===== src/rtl/sar_cycle_seq_if.sv =====
// Bus between the SAR cycle sequencer and its environment: asynchronous
// phase/strobe inputs, the timeout limit, and the cycle-flag outputs.
interface sar_cycle_seq_if #(
    parameter int NBIT  = 8,
    parameter int TMO_W = 4
);
    logic             CKS;
    logic             RDY;
    logic [TMO_W-1:0] TMO;
    logic [NBIT-1:0]  CF;
    logic             FINAL;
    logic             BUSY;
    logic             TIMEOUT;

    // Environment side drives the analog-facing strobes and the limit.
    modport master (
        output CKS, RDY, TMO,
        input  CF, FINAL, BUSY, TIMEOUT
    );

    // Sequencer side.
    modport slave (
        input  CKS, RDY, TMO,
        output CF, FINAL, BUSY, TIMEOUT
    );
endinterface


===== src/rtl/sar_cycle_seq.sv =====
// SAR bit-cycle sequencer: steps a thermometer of cycle flags on each
// comparator-ready strobe, with an optional per-cycle timeout fallback.
module sar_cycle_seq #(
    parameter int NBIT  = 8,   // legal range 2..16
    parameter int TMO_W = 4
) (
    input  logic           CLK,
    input  logic           RST,
    sar_cycle_seq_if.slave bus
);

    localparam int KW = (NBIT > 1) ? $clog2(NBIT) : 1;

    typedef enum logic [1:0] {
        S_IDLE,
        S_CONV,
        S_DONE
    } state_t;

    // Synchronizer + edge-detect chains
    logic r_cks_s1, r_cks_s2, r_cks_s3;
    logic r_rdy_s1, r_rdy_s2, r_rdy_s3;
    logic w_rdy_rise;
    logic w_cks_fall;

    // Sequencer state
    state_t           r_state;
    logic [NBIT-1:0]  r_cf;
    logic [KW-1:0]    r_k;
    logic [TMO_W-1:0] r_cnt;
    logic             r_timeout;

    state_t           w_state_nxt;
    logic [NBIT-1:0]  w_cf_nxt;
    logic [KW-1:0]    w_k_nxt;
    logic [TMO_W-1:0] w_cnt_nxt;
    logic             w_timeout_nxt;
    logic             w_tmo_hit;
    logic             w_advance;

    // CKS idles high, so its chain resets to 1 and release cannot fake a fall.
    always_ff @(posedge CLK or posedge RST) begin
        if (RST) begin
            r_cks_s1 <= 1'b1;
            r_cks_s2 <= 1'b1;
            r_cks_s3 <= 1'b1;
        end else begin
            // NOTE: non-blocking assignments make each flop sample the
            // previous stage's old value, which is what builds the chain.
            r_cks_s1 <= bus.CKS;
            r_cks_s2 <= r_cks_s1;
            r_cks_s3 <= r_cks_s2;
        end
    end

    always_ff @(posedge CLK or posedge RST) begin
        if (RST) begin
            r_rdy_s1 <= 1'b0;
            r_rdy_s2 <= 1'b0;
            r_rdy_s3 <= 1'b0;
        end else begin
            r_rdy_s1 <= bus.RDY;
            r_rdy_s2 <= r_rdy_s1;
            r_rdy_s3 <= r_rdy_s2;
        end
    end

    assign w_rdy_rise = r_rdy_s2 & ~r_rdy_s3;
    assign w_cks_fall = ~r_cks_s2 & r_cks_s3;

    // A zero limit disables the timeout path entirely.
    assign w_tmo_hit = (bus.TMO != '0) && (r_cnt == bus.TMO);
    assign w_advance = w_rdy_rise | w_tmo_hit;

    always_comb begin
        // NOTE: every next-state variable gets its hold value first, so no
        // branch below can leave one unassigned and infer a latch.
        w_state_nxt   = r_state;
        w_cf_nxt      = r_cf;
        w_k_nxt       = r_k;
        w_cnt_nxt     = r_cnt;
        w_timeout_nxt = r_timeout;

        if (r_cks_s2) begin
            // Sample phase overrides everything, including a coincident advance.
            w_state_nxt   = S_IDLE;
            w_cf_nxt      = '0;
            w_k_nxt       = '0;
            w_cnt_nxt     = '0;
            w_timeout_nxt = 1'b0;
        end else begin
            unique case (r_state)
                S_IDLE: begin
                    if (w_cks_fall) begin
                        w_state_nxt   = S_CONV;
                        w_cf_nxt      = '0;
                        w_k_nxt       = '0;
                        w_cnt_nxt     = '0;
                        w_timeout_nxt = 1'b0;
                    end
                end

                S_CONV: begin
                    if (w_advance) begin
                        w_cf_nxt[r_k] = 1'b1;
                        w_k_nxt       = r_k + 1'b1;
                        w_cnt_nxt     = '0;
                        // A coincident RDY edge counts as a normal advance.
                        if (!w_rdy_rise) begin
                            w_timeout_nxt = 1'b1;
                        end
                        if (r_k == KW'(NBIT - 1)) begin
                            w_state_nxt = S_DONE;
                        end
                    end else if (r_cnt != '1) begin
                        w_cnt_nxt = r_cnt + 1'b1;
                    end
                end

                S_DONE: begin
                    w_cf_nxt = '1;
                end

                default: begin
                    w_state_nxt = S_IDLE;
                end
            endcase
        end
    end

    always_ff @(posedge CLK or posedge RST) begin
        if (RST) begin
            r_state   <= S_IDLE;
            r_cf      <= '0;
            r_k       <= '0;
            r_cnt     <= '0;
            r_timeout <= 1'b0;
        end else begin
            r_state   <= w_state_nxt;
            r_cf      <= w_cf_nxt;
            r_k       <= w_k_nxt;
            r_cnt     <= w_cnt_nxt;
            r_timeout <= w_timeout_nxt;
        end
    end

    assign bus.CF      = r_cf;
    assign bus.BUSY    = (r_state == S_CONV);
    assign bus.FINAL   = (r_state == S_DONE);
    assign bus.TIMEOUT = r_timeout;

endmodule


===== src/flat_wrapper.sv =====
// flat-port wrapper written by rule: the top's interface ports become plain ports
module sar_cycle_seq_flat 
#(
    parameter int NBIT  = 8,                       
    parameter int TMO_W = 4
)
  (CLK, RST, bus_CKS, bus_RDY, bus_TMO, bus_CF, bus_FINAL, bus_BUSY, bus_TIMEOUT);
  sar_cycle_seq_if #(.NBIT(NBIT), .TMO_W(TMO_W)) bus_i ();
  input  logic CLK;
  input  logic RST;
  input wire logic [$bits(bus_i.CKS)-1:0] bus_CKS;
  input wire logic [$bits(bus_i.RDY)-1:0] bus_RDY;
  input wire logic [$bits(bus_i.TMO)-1:0] bus_TMO;
  output wire logic [$bits(bus_i.CF)-1:0] bus_CF;
  output wire logic [$bits(bus_i.FINAL)-1:0] bus_FINAL;
  output wire logic [$bits(bus_i.BUSY)-1:0] bus_BUSY;
  output wire logic [$bits(bus_i.TIMEOUT)-1:0] bus_TIMEOUT;
  assign bus_i.CKS = bus_CKS;
  assign bus_i.RDY = bus_RDY;
  assign bus_i.TMO = bus_TMO;
  assign bus_CF = bus_i.CF;
  assign bus_FINAL = bus_i.FINAL;
  assign bus_BUSY = bus_i.BUSY;
  assign bus_TIMEOUT = bus_i.TIMEOUT;
  sar_cycle_seq #(.NBIT(NBIT), .TMO_W(TMO_W)) u_core (.CLK(CLK), .RST(RST), .bus(bus_i));
endmodule

===== config.mk =====
export PLATFORM = ihp-sg13g2
export DESIGN_NAME = sar_cycle_seq_flat
export DESIGN_NICKNAME = d
export VERILOG_FILES = /design/src/rtl/sar_cycle_seq_if.sv /design/src/rtl/sar_cycle_seq.sv /design/src/flat_wrapper.sv
export SDC_FILE = /design/constraint.sdc
export NUM_CORES = 1
export LEC_CHECK = 0
export ABC_CLOCK_PERIOD_IN_PS = 1100
export BUFFER_PORTS_ARGS = -buffer_cell sg13g2_buf_2
export CAP_MARGIN = 20
export CORE_MARGIN = 20
export CORE_UTILIZATION = 50
export DETAILED_ROUTE_END_ITERATION = 10
export PLACE_DENSITY = 0.76
export SLEW_MARGIN = 20
export SYNTH_ARGS = -nofsm -noshare
export SYNTH_HDL_FRONTEND = slang
export SYNTH_SLANG_ARGS = --single-unit

===== constraint.sdc =====
create_clock -name CLK -period 1.1 [get_ports CLK]
set_clock_uncertainty 0.1 [all_clocks]
set_input_delay 0.165 -clock CLK [delete_from_list [all_inputs] [get_ports CLK]]
set_output_delay 0.165 -clock CLK [all_outputs]
set_load 0.01 [all_outputs]

===== ihp-sg13g2_excerpts/config.mk =====
# From ihp-sg13g2/config.mk (excerpt)
# The design's config.mk overrides what is set with ?=.
export DONT_USE_CELLS += \
sg13g2_lgcp_1 \
sg13g2_sighold \
sg13g2_slgcp_1 \
sg13g2_dfrbp_2
export CORE_MARGIN ?= 17.5
export PLACE_DENSITY ?= 0.65
export MIN_ROUTING_LAYER    ?= Metal2
export MAX_ROUTING_LAYER    ?= Metal5

===== ihp-sg13g2_excerpts/tech.lef =====
# From ihp-sg13g2/lef/sg13g2_tech.lef (excerpt)
LAYER Metal1
  TYPE ROUTING ;
  DIRECTION HORIZONTAL ;
  PITCH 0.42 ;
  WIDTH 0.16 ;
END Metal1
LAYER Metal2
  TYPE ROUTING ;
  DIRECTION VERTICAL ;
  PITCH 0.48 ;
  WIDTH 0.20 ;
END Metal2
LAYER Metal3
  TYPE ROUTING ;
  DIRECTION HORIZONTAL ;
  PITCH 0.42 ;
  WIDTH 0.20 ;
END Metal3
LAYER Metal4
  TYPE ROUTING ;
  DIRECTION VERTICAL ;
  PITCH 0.48 ;
  WIDTH 0.20 ;
END Metal4
LAYER Metal5
  TYPE ROUTING ;
  DIRECTION HORIZONTAL ;
  PITCH 0.42 ;
  WIDTH 0.20 ;
END Metal5
# From ihp-sg13g2/lef/sg13g2_stdcell.lef (excerpt)
SITE CoreSite
  CLASS CORE ;
  SIZE 0.48 BY 3.78 ;
END CoreSite

===== ihp-sg13g2_excerpts/setRC.tcl =====
# From ihp-sg13g2/setRC.tcl (excerpt)
# Resistance in kohm and capacitance in pF, per um of wire. Final timing uses extracted values instead.
set_layer_rc -layer Metal2 -resistance 2.53519E-03 -capacitance 1.69121E-04
set_layer_rc -layer Metal3 -resistance 1.54329E-03 -capacitance 1.82832E-04
set_layer_rc -layer Metal4 -resistance 6.31424E-04 -capacitance 1.66454E-04
set_layer_rc -layer Metal5 -resistance 6.84051E-04 -capacitance 8.57431E-05
set_wire_rc -signal -resistance 2.07259E-03 -capacitance 1.73072E-04
set_wire_rc -clock -resistance 2.48603E-03 -capacitance 1.44812E-04

===== ihp-sg13g2_excerpts/cells.lib =====
/* Parts of the Liberty data used for synthesis and timing (excerpt, values as in the source).
   Cells: for some kinds of gate, the type with the most total area after synthesis of run 1. Some
   cells of the worst setup path after synthesis of run 1 are included. Some of that path's arcs
   have their delay table, with only the index points near the path's slews and loads. Where several
   tables fit an arc's edges, the slowest sets its delay; tables that set no delay on this path are
   left out. The other tables are samples, cut to their first index points. Other cells, attributes
   and tables are omitted. */
/* ihp-sg13g2/lib/sg13g2_stdcell_typ_1p20V_25C.lib */
library (sg13g2_stdcell_typ_1p20V_25C) {
  delay_model : table_lookup;
  capacitive_load_unit (1,pf);
  leakage_power_unit : "1pW";
  time_unit : "1ns";
  voltage_unit : "1V";
  input_threshold_pct_fall : 50;
  input_threshold_pct_rise : 50;
  nom_temperature : 25;
  nom_voltage : 1.2;
  output_threshold_pct_fall : 50;
  output_threshold_pct_rise : 50;
  slew_lower_threshold_pct_fall : 20;
  slew_lower_threshold_pct_rise : 20;
  slew_upper_threshold_pct_fall : 80;
  slew_upper_threshold_pct_rise : 80;
  operating_conditions (sg13g2_stdcell_typ_1p20V_25C) {
    process : 1;
    temperature : 25;
    voltage : 1.2;
  }
  lu_table_template (TIMING_DELAY_7x7ds1) {
    variable_1 : input_net_transition;
    variable_2 : total_output_net_capacitance;
  }
  power_lut_template (passive_POWER_7x1ds1) {
    variable_1 : input_transition_time;
  }
  cell (sg13g2_a21oi_1) {
    area : 9.072;
    cell_leakage_power : 114.477;
    pin (Y) {
      direction : "output";
      function : "!((A1*A2)+B1)";
    }
    pin (A1) {
      direction : "input";
      capacitance : 0.00301392;
      rise_capacitance : 0.00298592;
      fall_capacitance : 0.00304192;
    }
    pin (A2) {
      direction : "input";
      capacitance : 0.00304949;
      rise_capacitance : 0.00309582;
      fall_capacitance : 0.00300316;
    }
    pin (B1) {
      direction : "input";
      capacitance : 0.00287829;
      rise_capacitance : 0.0029488;
      fall_capacitance : 0.00280779;
    }
  }
  cell (sg13g2_a221oi_1) {
    area : 14.5152;
    pin (Y) {
      direction : "output";
      function : "!((A1*A2)+(B1*B2)+C1)";
      timing () {
        related_pin : "B2";
        timing_sense : negative_unate;
        timing_type : combinational;
        when : "(A1 * !A2 * B1 * !C1)";
        cell_rise (TIMING_DELAY_7x7ds1) {
          index_1 ("0.0186, 0.0966, 0.174");
          index_2 ("0.001, 0.0234");
          values ( \
            "0.107336, 0.3069", \
            "0.136267, 0.33759", \
            "0.157489, 0.364341" \
          );
        }
      }
    }
    pin (A1) {
      direction : "input";
      capacitance : 0.00296655;
      rise_capacitance : 0.00294125;
      fall_capacitance : 0.00299185;
    }
    pin (A2) {
      direction : "input";
      capacitance : 0.00300247;
      rise_capacitance : 0.00305076;
      fall_capacitance : 0.00295419;
    }
    pin (B1) {
      direction : "input";
      capacitance : 0.00292453;
      rise_capacitance : 0.00291621;
      fall_capacitance : 0.00293285;
    }
    pin (B2) {
      direction : "input";
      capacitance : 0.00302059;
      rise_capacitance : 0.00308525;
      fall_capacitance : 0.00295594;
    }
    pin (C1) {
      direction : "input";
      capacitance : 0.0028559;
      rise_capacitance : 0.00293337;
      fall_capacitance : 0.00277843;
    }
  }
  cell (sg13g2_and2_1) {
    area : 9.072;
    pin (X) {
      direction : "output";
      function : "(A*B)";
      timing () {
        related_pin : "A";
        timing_sense : positive_unate;
        timing_type : combinational;
        cell_fall (TIMING_DELAY_7x7ds1) {
          index_1 ("0.0186, 0.0966, 0.174");
          index_2 ("0.001, 0.0234");
          values ( \
            "0.0563805, 0.112298", \
            "0.0899375, 0.147249", \
            "0.110853, 0.169767" \
          );
        }
      }
    }
    pin (A) {
      direction : "input";
      capacitance : 0.00254256;
      rise_capacitance : 0.00254437;
      fall_capacitance : 0.00254074;
    }
    pin (B) {
      direction : "input";
      capacitance : 0.00253612;
      rise_capacitance : 0.0025895;
      fall_capacitance : 0.00248274;
    }
  }
  cell (sg13g2_dfrbpq_1) {
    area : 48.9888;
    cell_leakage_power : 510.516;
    pin (Q) {
      direction : "output";
      function : "IQ";
      timing () {
        related_pin : "CLK";
        timing_sense : non_unate;
        timing_type : rising_edge;
        cell_fall (TIMING_DELAY_7x7ds1) {
          index_1 ("0.0186, 0.0966, 0.174");
          index_2 ("0.001, 0.0234");
          values ( \
            "0.154285, 0.209118", \
            "0.191894, 0.246853", \
            "0.217177, 0.272107" \
          );
        }
      }
    }
    pin (CLK) {
      direction : "input";
      capacitance : 0.00276968;
      rise_capacitance : 0.00296935;
      fall_capacitance : 0.00253673;
      internal_power () {
        rise_power (passive_POWER_7x1ds1) {
          index_1 ("0.0186, 0.0966");
          values ( \
            "0.0110468, 0.0106605" \
          );
        }
      }
    }
    pin (D) {
      direction : "input";
      capacitance : 0.00141962;
      rise_capacitance : 0.00140953;
      fall_capacitance : 0.00142972;
    }
    pin (RESET_B) {
      direction : "input";
      capacitance : 0.00508666;
      rise_capacitance : 0.00509659;
      fall_capacitance : 0.00507838;
    }
    ff (IQ,IQN) {
      clear : "RESET_B'";
      clocked_on : "CLK";
      next_state : "D";
    }
  }
  cell (sg13g2_nand2_1) {
    area : 7.2576;
    pin (Y) {
      direction : "output";
      function : "!(A*B)";
      timing () {
        related_pin : "B";
        timing_sense : negative_unate;
        timing_type : combinational;
        cell_fall (TIMING_DELAY_7x7ds1) {
          index_1 ("0.0186, 0.0966");
          index_2 ("0.001, 0.0234");
          values ( \
            "0.0350609, 0.128175", \
            "0.0596944, 0.16506" \
          );
        }
      }
    }
    pin (A) {
      direction : "input";
      capacitance : 0.00288593;
      rise_capacitance : 0.00292764;
      fall_capacitance : 0.00284422;
    }
    pin (B) {
      direction : "input";
      capacitance : 0.00297812;
      rise_capacitance : 0.00309603;
      fall_capacitance : 0.0028602;
    }
  }
  cell (sg13g2_o21ai_1) {
    area : 9.072;
    cell_leakage_power : 126.64;
    pin (Y) {
      direction : "output";
      function : "!((A1+A2)*B1)";
    }
    pin (A1) {
      direction : "input";
      capacitance : 0.00337155;
      rise_capacitance : 0.00346418;
      fall_capacitance : 0.00327892;
    }
    pin (A2) {
      direction : "input";
      capacitance : 0.0033406;
      rise_capacitance : 0.00352754;
      fall_capacitance : 0.00315366;
    }
    pin (B1) {
      direction : "input";
      capacitance : 0.00320963;
      rise_capacitance : 0.00329962;
      fall_capacitance : 0.00311964;
    }
  }
  cell (sg13g2_or4_1) {
    area : 14.5152;
    pin (X) {
      direction : "output";
      function : "(A+B+C+D)";
      timing () {
        related_pin : "A";
        timing_sense : positive_unate;
        timing_type : combinational;
        cell_fall (TIMING_DELAY_7x7ds1) {
          index_1 ("0.0186, 0.0966, 0.174");
          index_2 ("0.001, 0.0234, 0.039");
          values ( \
            "0.186325, 0.273292, 0.314355", \
            "0.21251, 0.299456, 0.341238", \
            "0.231399, 0.318971, 0.360401" \
          );
        }
      }
    }
    pin (A) {
      direction : "input";
      capacitance : 0.00258785;
      rise_capacitance : 0.00260102;
      fall_capacitance : 0.00257468;
    }
    pin (B) {
      direction : "input";
      capacitance : 0.00249715;
      rise_capacitance : 0.00253225;
      fall_capacitance : 0.00246206;
    }
    pin (C) {
      direction : "input";
      capacitance : 0.00246439;
      rise_capacitance : 0.00251537;
      fall_capacitance : 0.00241342;
    }
    pin (D) {
      direction : "input";
      capacitance : 0.00238229;
      rise_capacitance : 0.00248657;
      fall_capacitance : 0.00227801;
    }
  }
}

==> After elaboration in Yosys (flattened, before gate mapping) <==
Index checks and enable logic that the tools add are counted.
{ "totals": {"ff_bits": 24, "output_inout_bits": 11, "in_bits": 8, "elab_cells": 68} }
{ "op_classes": {"muxes": 25, "bitwise": 6, "n_reduce_logical": 11, "n_eq_ne": 11, "magnitude_cmp": 2, "addsub": 2} }
{ "op_table": {"columns": ["operator", "count"], "rows": [
  ["8-bit two-way mux", 3],
  ["8-bit one-hot mux with 3 select lines", 1],
  ["4-bit two-way mux", 4],
  ["3-bit two-way mux", 3],
  ["3-bit by 1-bit inequality test with 1-bit output (second input constant)", 3],
  ["3-bit AND reduction", 3],
  ["2-bit two-way mux", 4],
  ["8-bit bitwise OR", 1],
  ["4-bit one-hot mux with 2 select lines", 1],
  ["4-bit AND reduction", 2],
  ["4-bit nonzero test", 2],
  ["2-bit one-hot mux with 3 select lines", 1],
  ["3-bit one-hot mux with 2 select lines", 1],
  ["1-bit two-way mux", 5],
  ["4-bit by 1-bit adder with 4-bit output (second input constant)", 1],
  ["4-bit == test", 1],
  ["3-bit by 4-bit < comparator with 1-bit output (second input constant)", 1],
  ["4-bit by 1-bit inequality test with 1-bit output (second input constant)", 1],
  ["4-bit inequality test (second input constant)", 1],
  ["3-bit by 1-bit adder with 3-bit output (second input constant)", 1],
  ["1-bit demux with 3-bit select", 1],
  ["3-bit == test (second input constant)", 1],
  ["3-bit by 1-bit >= comparator with 1-bit output (second input constant)", 1],
  ["3-bit by 2-bit inequality test with 1-bit output (second input constant)", 1],
  ["other kinds (10)", 13]
]} }

==> Logic depth before layout (Yosys ltp) <==
Gate-level depths: netlist of run 1.
{ "logic_depth": {"word_depth": 8, "mapped_depth": 8, "depth_no_buf": 5} }

==> Worst setup path before layout of run 1 <==
No wires, ideal clock.
{ "synth_timing": {"path_type": "flip-flop to flip-flop", "startpoint": "register u_core.r_cnt[2]", "endpoint": "register u_core.r_state[1]", "required_ps": 874, "arrival_time_ps": 950, "setup_slack_ps": -76, "period_less_slack_ps": 1176, "n_path_buf": 0, "setup_time_ps": 126, "path_stages_with_launch": 6, "path_cell_list": "dfrbpq_1 -> or4_1 -> and2_1 -> a221oi_1 -> or3_1 -> nand2_1"} }
{ "synth_via": {"elab_chain_cells": 5} }
{ "synth_rtl": {"columns": ["item", "line_no", "text"], "rows": [
  ["start: declaration", "sar_cycle_seq.sv:30", "logic [TMO_W-1:0] r_cnt;"],
  ["start signal: assignment", "sar_cycle_seq.sv:142", "r_cnt <= w_cnt_nxt;"],
  ["4-bit == test", "sar_cycle_seq.sv:72", "assign w_tmo_hit = (bus.TMO != '0) && (r_cnt == bus.TMO);"],
  ["1-bit logical AND", "sar_cycle_seq.sv:72", null],
  ["1-bit bitwise OR", "sar_cycle_seq.sv:73", "assign w_advance = w_rdy_rise | w_tmo_hit;"],
  ["3-bit by 1-bit inequality test with 1-bit output (no source line)", null, null],
  ["4-bit AND reduction (no source line)", null, null],
  ["end signal: assignment", "sar_cycle_seq.sv:139", "r_state <= w_state_nxt;"],
  ["end: declaration", "sar_cycle_seq.sv:27", "state_t r_state;"]
]} }
Every way passes these cells.
A chain may end at the register's enable or synchronous reset.

==> Worst setup path in the final report of run 1 <==
{ "layout_timing": {"startpoint": "register u_core.r_cnt[2]", "endpoint": "register u_core.r_k[1]"} }
{ "layout_via": {"elab_chain_cells": 5} }
{ "layout_rtl": {"columns": ["item", "line_no", "text"], "rows": [
  ["4-bit == test", "sar_cycle_seq.sv:72", null],
  ["1-bit logical AND", "sar_cycle_seq.sv:72", null],
  ["1-bit bitwise OR", "sar_cycle_seq.sv:73", null],
  ["3-bit by 1-bit inequality test with 1-bit output (no source line)", null, null],
  ["3-bit AND reduction (no source line)", null, null],
  ["end signal: assignment", "sar_cycle_seq.sv:141", "r_k <= w_k_nxt;"],
  ["end: declaration", "sar_cycle_seq.sv:29", "logic [KW-1:0] r_k;"]
]} }
Every way passes these cells.

==> Use of the excerpt's cells after synthesis of run 1 <==
{ "synth_cell_usage": {"columns": ["cell", "count", "total_area_um2"], "rows": [
  ["dfrbpq_1", 24, 1175.7],
  ["o21ai_1", 18, 163.3],
  ["a21oi_1", 11, 99.8],
  ["nand2_1", 10, 72.6],
  ["a221oi_1", 3, 43.5],
  ["and2_1", 3, 27.2],
  ["or4_1", 1, 14.5],
  ["other types (16)", 54, 498.8],
  ["all cells", 124, 2095.5]
]} }

==> Cell delays on the worst setup path before layout of run 1 <==
No wires, ideal clock.
{ "synth_launch": {"path_type": "flip-flop to flip-flop", "launch_clock_arrival_ns": 0.0000} }
{ "synth_path_arcs": {"columns": ["cell", "arc", "edges", "in_slew_ns", "fanout", "output_load_pF", "cell_delay_ns"], "rows": [
  ["dfrbpq_1", "CLK->Q", "rise->fall", 0.0000, 7, 0.0222, 0.1973],
  ["or4_1", "A->X", "fall->fall", 0.0754, 3, 0.0083, 0.2338],
  ["and2_1", "A->X", "fall->fall", 0.0591, 1, 0.0030, 0.0787],
  ["a221oi_1", "B2->Y", "fall->rise", 0.0224, 5, 0.0161, 0.2433],
  ["or3_1", "B->X", "rise->rise", 0.2670, 1, 0.0031, 0.1554],
  ["nand2_1", "B->Y", "rise->fall", 0.0328, 1, 0.0014, 0.0414]
]} }
{ "synth_path_end": {"arrival_time_ns": 0.9499, "required_ns": 0.8743, "setup_slack_ns": -0.0756} }

==> flow_metrics.tcl, run 1 <==
set metrics [dict create \
    coreArea_um2 3890 \
    tightest_slew_ns 0.253 \
    ys_top_cells_by_area "dfrbpq_1 (56%), o21ai_1 (7.8%), a21oi_1 (4.8%), nor2_1 (4.2%), nand2_1 (3.5%)" \
    fin_crit_sh 1.10 \
    gp_congestion 0.489 \
    r2r-end "u_core.r_k[1]" \
    portBuffers 18 \
    layout-drive-gt1-share 0.279 \
    violations "setup timing" \
    cts_inserted_buffers 5 \
    die_y_um 105 \
    grt_pass1_vias 1079 \
    wl_metal4_um 244 \
    die_area_um2 11000 \
    path_class "register to register" \
    taps 0 \
    r2r_slack_ns -0.11 \
    rr_worst_depth 6 \
    yosysSeqAreaShare 0.561 \
    critPathLaunchType "register" \
    ys_warn_count 1 \
    clkLatencyLatePin_ns 0.19 \
    drt-wirelength-per-cell_um 22.6 \
    critPathCaptureType "register" \
    yosys.area.top_type "dfrbpq_1" \
    cts_max_level 2 \
    grt_overflow 0 \
    maxUsedRoutingLayer "Metal5" \
    endpoint "u_core.r_k[1]" \
    synth_xor_area_frac 0.0277 \
    metal3_length_um 1640 \
    hold_viol_final 0 \
    cap_viol_max_count 0 \
    antenna_cells 0 \
    nets 186 \
    drc_errors 0 \
    drt_wl_total_um 4050 \
    firstDrtPassIters 4 \
    pre_cts_ws_ns -0.163 \
    slew_headroom 0.899 \
    startpoint "u_core.r_cnt[2]" \
    num_rows 16 \
    cts_tree "done" \
    synth_comb_area_leader "simple AND/OR/NAND/NOR gates" \
    synth_compound_area_frac 0.162 \
    syn_area_um2 2100 \
    drt_iter0_drc 89 \
    synth_top_area_share 0.561 \
    cellLeakagePower_nw 93.5 \
    worstHoldPathType "register to register" \
    post_dp_cell_area_um2 2460 \
    status "finished with violations" \
    irDropWorstVdd_v 0.00846 \
    synth_seq_cells 24 \
    grt_first_pass_wirelength_um 6620 \
    ys_types 23 \
    finalSetupViolations 17 \
    synth_commonest_cells "dfrbpq_1 (24), o21ai_1 (18), nor2_1 (12)" \
    grt_max_degree 9 \
    place_hpwl_um 2980 \
    p_per_area_nw_per_um2 659 \
    timing.rr.start "u_core.r_cnt[2]" \
    slew_viol_final 0 \
    num-fill-cells 178 \
    synthCells 124 \
    muxShareOfSynthArea 0.0173 \
    area_delta_synth_final_pct 28.0 \
    synth-simple-area-share 0.191 \
    crit_fanout 5 \
    fin_area_um2 2680 \
    fin_util 0.689 \
    clk_root_buffer_cell "buf_2" \
    rsz0062_at_grt "yes" \
    vias_per_cell 5.99 \
    grt_usage 0.0559 \
    vias 1073 \
    wirelength_metal2_um 2160 \
    boundaryPins 19 \
    die_x_um 105 \
    ant_nets 0 \
    fin_ws_ns -0.112 \
    yosys_most_used_dff "dfrbpq_1" \
    yosysMostFrequentCell "dfrbpq_1" \
    drv_fanout 0 \
    cp.required_ns 1.05 \
    period_needed_ns 1.21 \
    arrival_ns 1.17 \
    antenna_found_initial 0 \
    syn_nets 132 \
    fmax_ghz 0.825 \
    clockBufferDepth 2 \
    clk_pin_slew_worst_paths_ns 0.07 \
    floorplan.initialDensity 0.539 \
    avgSynthCellArea_um2 16.9 \
    cts_sinks 24 \
]
[metrics by stage]
stage               hold slack [ns]  cells  TNS [ns]  power, mW
floorplan                    0.0836    124   -0.0218       1.37
global placement             0.0862    164     -1.06       1.45
detailed placement           0.0867    164     -1.41       1.46
CTS                           0.105    177    -0.717       1.77
global route                  0.107    179     -2.10       1.84
finish                        0.105    179    -0.934       1.77
[area by class of cell]
| cell class | count | area [µm²] | area share |
|---|---|---|---|
| multi-input combinational | 87 | 902 | 0.336 |
| clock buffer | 8 | 67.1 | 0.0250 |
| sequential | 24 | 1180 | 0.442 |
| timing repair buffer | 52 | 484 | 0.181 |
| inverter | 8 | 43.5 | 0.0162 |
[metal layers]
layer | vias to the layer above | global-route usage
Metal1 | 553 | -
Metal2 | 480 | 0.153
Metal3 | 38 | 0.0764
Metal4 | 2 | 0.00542
Metal5 | - | 0
[where the power goes]
part	internal, mW	switching (mW)
Combinational	0.110	0.125
Clock	0.121	0.173
Sequential	1.22	0.0212
Total	1.45	0.320
[worst max-delay path: stages, from the launching register on]
cell,delay (ns)
dfrbpq_2,0.21
or4_1,0.24
and2_1,0.09
a221oi_1,0.15
buf_2,0.15
o21ai_1,0.08
o21ai_1,0.06
[registers in the layout, summed over array words and instances (netlist names)]
signal and count:
u_core.r_cks_s1 1, u_core.r_k 3, u_core.r_rdy_s2 1, u_core.r_rdy_s3 1, u_core.r_state 2, u_core.r_cks_s2 1, u_core.r_cks_s3 1, u_core.r_rdy_s1 1
u_core.bus.CF 8, u_core.bus.TIMEOUT 1, u_core.r_cnt 4
[cells in the final DEF (no fill, tap or decap), types with 3 or more instances in the layout]
master / Yosys / final
a22oi_1: 3 / 3
a21oi_2: 0 / 7
nand2b_1: 4 / 4
a21oi_1: 11 / 4
nand2_1: 10 / 9
buf_2: 3 / 27
xnor2_1: 4 / 4
buf_8: 0 / 3
buf_1: 2 / 28
dfrbpq_1: 24 / 19
a221oi_1: 3 / 3
inv_1: 8 / 8
and2_1: 3 / 3
nor2_1: 12 / 7
dfrbpq_2: 0 / 5
nor2_2: 0 / 5
nand3_1: 4 / 4
o21ai_1: 18 / 18
[worst min-delay path by stage]
stage | from | to | slack (ns) | cells after the start
2_1_floorplan | u_core.r_cks_s1 | u_core.r_cks_s2 | 0.08 | 0
3_3_place_gp | u_core.r_rdy_s1 | u_core.r_rdy_s2 | 0.09 | 0
3_5_place_dp | u_core.r_cks_s1 | u_core.r_cks_s2 | 0.09 | 0
4_1_cts | u_core.r_cks_s1 | u_core.r_cks_s2 | 0.10 | 0
5_1_grt | u_core.r_cks_s1 | u_core.r_cks_s2 | 0.11 | 0
6_report | u_core.r_cks_s1 | u_core.r_cks_s2 | 0.10 | 0
[cells by family (layout without fill, tap and decap cells)]
family / after synthesis / after routing
multiplexers: 2 / 2
XOR/XNOR: 4 / 4
flip-flops: 24 / 24
buffers and inverters: 13 / 68
AND/OR/NAND/NOR: 46 / 46
AO/OA/AOI/OAI: 35 / 35
[repair_timing]
action	in CTS	in global routing
endpoints found under the hold margin	2	0
cloned	0	0
gates resized for setup	12	7
pin swaps	9	8
setup buffers	3	2
hold buffers	2	0
setup endpoints to repair	17	19
No activity file was read; power rests on OpenSTA's default activity.
==> run 2, diff against run 1 <==
Settings changed: CTS_CLUSTER_SIZE from default to 5, PLACE_DENSITY 0.76 to 0.82, SLEW_MARGIN 20 to 25.
==> flow_metrics.tcl, run 2 (synthesized netlist as in run 1, its figures left out) <==
set metrics [dict create \
    arrival_ns 1.21 \
    dp_cells 166 \
    die_area_um2 11000 \
    irDropWorstVdd_v 0.00430 \
    p_per_area_nw_per_um2 663 \
    crit_fanout 3 \
    place_hpwl_um 3130 \
    antenna_found_initial 0 \
    crit_family "simple AND/OR/NAND/NOR gates" \
    vias_per_cell 6.10 \
    fin_ws_ns -0.144 \
    startpoint "u_core.r_cnt[0]" \
    die_x_um 105 \
    cap_viol_max_count 0 \
    cts_sinks 24 \
    firstDrtPassIters 4 \
    cp.required_ns 1.07 \
    slowest_stage "dfrbpq_2" \
    slew_headroom 0.928 \
    final_cell_count_no_fill 183 \
    r2r-end "u_core.r_k[2]" \
    top_usage_layer "Metal2" \
    grt_overflow 0 \
    area_delta_synth_final_pct 27.8 \
    layout-drive-gt1-share 0.279 \
    final_cell_mix "buf_1 (31), buf_2 (29), o21ai_1 (18), dfrbpq_1 (18), nor2_1 (9)" \
    use_metal4 0.00136 \
    period_needed_ns 1.24 \
    path_buf_inv 1 \
    die_y_um 105 \
    fin_crit_sh 1.13 \
    ant_nets 0 \
    largest_register_ffs 8 \
    status "finished with violations" \
    gp_congestion 0.479 \
    slew_viol_final 0 \
    rr_worst_depth 6 \
    switching_share 0.190 \
    fmax_ghz 0.804 \
    cp_common_cell "o21ai_1" \
    grt_max_degree 9 \
    portBuffers 18 \
    p_seq_frac 0.697 \
    timing.rr.start "u_core.r_cnt[0]" \
    whs_ns 0.103 \
    intPower_mw 1.44 \
    drt_iter0_drc 69 \
    rsz0062_at_grt "yes" \
    min-delay-start "u_core.r_rdy_s1" \
    wirelength_metal2_um 2390 \
    critPathCaptureType "register" \
    tightest_slew_ns 0.180 \
    clkLatencyLatePin_ns 0.21 \
    path_cells "or4_1 > buf_1 > nand2_1 > o21ai_1 > nand4_1 > o21ai_1" \
    cts_inserted_buffers 5 \
    grt_pass1_vias 1071 \
    layout_commonest_cell "buf_1" \
    finalPower_mw 1.78 \
    floorplan.initialDensity 0.539 \
    drc_errors 0 \
    critPathLaunchType "register" \
    coreArea_um2 3890 \
    metal3_length_um 1690 \
    min_path_cells 0 \
    grt_usage 0.0579 \
    clockBufferDepth 2 \
    hold_path_end "u_core.r_rdy_s2" \
    grt.metal3_usage 0.0807 \
    taps 0 \
    cts_tree "done" \
    slowest_delay_ns 0.22 \
    power.switching_mw 0.337 \
    r2r_slack_ns -0.14 \
    num_rows 16 \
    drt_wl_total_um 4310 \
    cellLeakagePower_nw 91.3 \
    clk_root_buffer_cell "buf_2" \
    combPwrFrac 0.127 \
    boundaryPins 19 \
    grt_first_pass_wirelength_um 6850 \
    worstHoldPathType "register to register" \
    hold_viol_final 0 \
    nets 190 \
    clk_pin_slew_worst_paths_ns 0.08 \
    drv_fanout 0 \
    antenna_cells 0 \
    use_metal2 0.161 \
    wl_metal4_um 220 \
    path_class "register to register" \
    cts_max_level 2 \
    finalSetupViolations 18 \
    pwr-share-clk 0.176 \
    violations "setup timing" \
    vias 1117 \
    drt-wirelength-per-cell_um 23.5 \
]
## run 2: area by class of cell
type                       count  area, µm²
sequential                    24       1190
clock buffer                   8       67.1
multi-input combinational     87        898
timing repair buffer          56        483
inverter                       8       43.5
fill                         188       1210
## run 2: timing repair
| action | CTS | global route |
|---|---|---|
| hold buffers | 2 | 0 |
| endpoints found under the setup margin | 17 | 20 |
| pin swaps | 6 | 6 |
| gates resized for setup | 10 | 10 |
| setup buffers | 3 | 4 |
| endpoints found under the hold margin | 2 | 0 |
## run 2: power groups by stage
stage / clock network, mW / registers, mW / logic, mW
after floorplan: 0 / 1.26 / 0.113
after global placement: 0 / 1.26 / 0.181
after detailed placement: 0 / 1.26 / 0.190
after CTS: 0.315 / 1.24 / 0.208
after global routing: 0.346 / 1.24 / 0.248
final: 0.313 / 1.24 / 0.226
## run 2: worst max-delay path by stage
| stage | slack (ns) | end | cells past startpoint |
|---|---|---|---|
| floorplan | -0.02 | u_core.r_state[1] | 5 |
| global placement | -0.20 | u_core.bus.CF[6] | 6 |
| detailed placement | -0.27 | u_core.bus.CF[0] | 6 |
| CTS | -0.06 | u_core.r_k[2] | 5 |
| global route | -0.22 | u_core.r_k[2] | 5 |
| finish | -0.14 | u_core.r_k[2] | 6 |
## run 2: metrics by stage
| step | setup WS, ns | utilization | TNS (ns) | area [µm²] |
|---|---|---|---|---|
| floorplan | -0.0200 | - | -0.0218 | 2120 |
| global placement | -0.199 | 0.629 | -2.23 | 2450 |
| detailed placement | -0.274 | 0.629 | -2.86 | 2450 |
| CTS | -0.0631 | 0.672 | -0.331 | 2610 |
| global route | -0.219 | 0.688 | -3.02 | 2680 |
| finish | -0.144 | 0.688 | -1.77 | 2680 |
## run 2: worst reg2reg max path: stages, from the launching register on
cell and delay, ns:
dfrbpq_2 0.22, or4_1 0.11, buf_1 0.08, nand2_1 0.07
o21ai_1 0.19, nand4_1 0.19, o21ai_1 0.13
## run 2: metal layers
| metal | share of wire | up-vias |
|---|---|---|
| Metal1 | - | 567 |
| Metal2 | 0.56 | 498 |
| Metal3 | 0.39 | 52 |
| Metal4 | 0.051 | 0 |
| Metal5 | 0 | - |
==> run 3, diff against run 2 <==
--- a/config.mk
+++ b/config.mk
@@ -9,5 +9,5 @@
 export BUFFER_PORTS_ARGS = -buffer_cell sg13g2_buf_2
 export CAP_MARGIN = 20
-export CORE_MARGIN = 20
+export CORE_MARGIN = 24
 export CORE_UTILIZATION = 50
 export CTS_CLUSTER_SIZE = 5
==> constraint.sdc (replaced) <==
create_clock -name CLK -period 1.1 [get_ports CLK]
set_clock_uncertainty 0.1 [all_clocks]
set_input_delay 0.22 -clock CLK [delete_from_list [all_inputs] [get_ports CLK]]
set_output_delay 0.22 -clock CLK [all_outputs]
set_load 0.01 [all_outputs]
==> flow_metrics.tcl, run 3 (synthesized netlist as in run 1, its figures left out) <==
set metrics [dict create \
    status "finished with violations" \
    violations "setup timing" \
    slew_viol_final 0 \
    crit_cells 7 \
    min-delay-start "u_core.r_rdy_s1" \
    drt_wl_total_um 4630 \
    hold_viol_final 0 \
    floorplan.initialDensity 0.539 \
    irDropWorstVdd_v 0.00710 \
    vias 1137 \
    num_rows 16 \
    ant_nets 0 \
    rr_worst_depth 7 \
    period_needed_ns 1.29 \
    drc_errors 0 \
    dp_cells 164 \
    cts_tree "done" \
    finalPower_mw 1.79 \
    taps 0 \
    path_class "register to register" \
    cp_common_cell "a221oi_1" \
    portBuffers 18 \
    worstHoldPathType "register to register" \
    drt_iter0_drc 69 \
    min_path_cells 0 \
    drt-wirelength-per-cell_um 24.9 \
    place_hpwl_um 3250 \
    final_cell_count_no_fill 186 \
    slowest_delay_ns 0.21 \
    cp.required_ns 1.09 \
    p_per_area_nw_per_um2 650 \
    die_x_um 113 \
    slowest_stage "dfrbpq_2" \
    nets 193 \
    grt_max_degree 9 \
    gp_congestion 0.453 \
    cellLeakagePower_nw 91.0 \
    final_cell_mix "buf_2 (32), buf_1 (29), dfrbpq_1 (20)" \
    drv_fanout 0 \
    clk_pin_slew_worst_paths_ns 0.08 \
    cap_viol_max_count 0 \
    coreArea_um2 3890 \
    use_metal4 0.00190 \
    rsz0062_at_grt "yes" \
    arrival_ns 1.28 \
    finalSetupViolations 18 \
    vias_per_cell 6.11 \
    startpoint "u_core.r_cnt[2]" \
    clk_root_buffer_cell "buf_2" \
    firstDrtPassIters 4 \
    antenna_found_initial 0 \
    largest_register_ffs 8 \
    cts_max_level 2 \
    cts_inserted_buffers 5 \
    boundaryPins 19 \
    crit_family "compound AO/OA/AOI/OAI gates" \
    fin_crit_sh 1.17 \
    antenna_cells 0 \
    use_metal2 0.140 \
    grt_first_pass_wirelength_um 6920 \
    crit_fanout 3 \
    top_usage_layer "Metal2" \
    timing.rr.start "u_core.r_cnt[2]" \
    fin_ws_ns -0.186 \
    critPathLaunchType "register" \
    layout_commonest_cell "buf_2" \
    path_cells "buf_8 > or4_1 > a221oi_1 > a221oi_1 > buf_2 > a21oi_2 > nor2_1" \
    tightest_slew_ns 0.211 \
    grt_overflow 0 \
    clockBufferDepth 2 \
    area_delta_synth_final_pct 31.5 \
    grt.metal3_usage 0.0690 \
    cts_sinks 24 \
    die_area_um2 12700 \
    die_y_um 113 \
    path_buf_inv 2 \
    critPathCaptureType "register" \
    grt_pass1_vias 1099 \
    grt_usage 0.0504 \
    fmax_ghz 0.778 \
    clkLatencyLatePin_ns 0.21 \
    layout-drive-gt1-share 0.306 \
    slew_headroom 0.916 \
]
[run 3: report_power, final]
part | switching, mW | internal, mW
Sequential | 0.0226 | 1.21
Clock | 0.192 | 0.122
Combinational | 0.129 | 0.111
[run 3: area by class of cell]
class,count,area [µm²]
sequential,24,1180
fill,176,1130
inverter,8,43.5
timing repair buffer,59,552
multi-input combinational,87,911
clock buffer,8,67.1
[run 3: what timing repair did]
item / CTS / global route
gates resized for setup: 16 / 11
setup buffers: 9 / 3
hold endpoints to repair: 1 / 1
setup endpoints to repair: 20 / 20
pin swaps: 11 / 5
hold buffers: 1 / 1
[run 3: metal layers]
layer   part of all wire  vias up  wire [µm]
Metal1                 -      568          -
Metal2              0.56      509       2590
Metal3              0.37       58       1720
Metal4             0.064        2        298
Metal5            0.0048        -         22
[run 3: path summary, 6_finish.rpt]
kind | slack (ns) | to
max | -0.19 | u_core.bus.CF[1]
min | 0.11 | u_core.r_rdy_s2
max reg2reg | -0.19 | u_core.bus.CF[1]
min reg2reg | 0.11 | u_core.r_rdy_s2
max in group asynchronous | 0.49 | u_core.r_rdy_s3
min in group asynchronous | 0.21 | u_core.r_state[0]
[run 3: worst register-to-register path: cells and delay by family (launching register included)]
| family | cells | stage delay, ns |
|---|---|---|
| buffers and inverters | 2 | 0.21 |
| AO/OA/AOI/OAI | 3 | 0.39 |
| AND/OR/NAND/NOR | 2 | 0.26 |
| flip-flops | 1 | 0.21 |
[run 3: per-stage QoR]
stage	utilization	setup TNS (ns)	worst slack [ns]	hold WS, ns	area (µm²)
after floorplan	-	-0.120	-0.0470	0.0836	2110
after CTS	0.680	-1.24	-0.104	0.0119	2640
after global placement	0.625	-3.05	-0.227	0.0845	2430
after detailed placement	0.625	-4.07	-0.379	0.0871	2430
final	0.708	-2.11	-0.186	0.110	2760
after global routing	0.708	-3.12	-0.226	0.114	2760
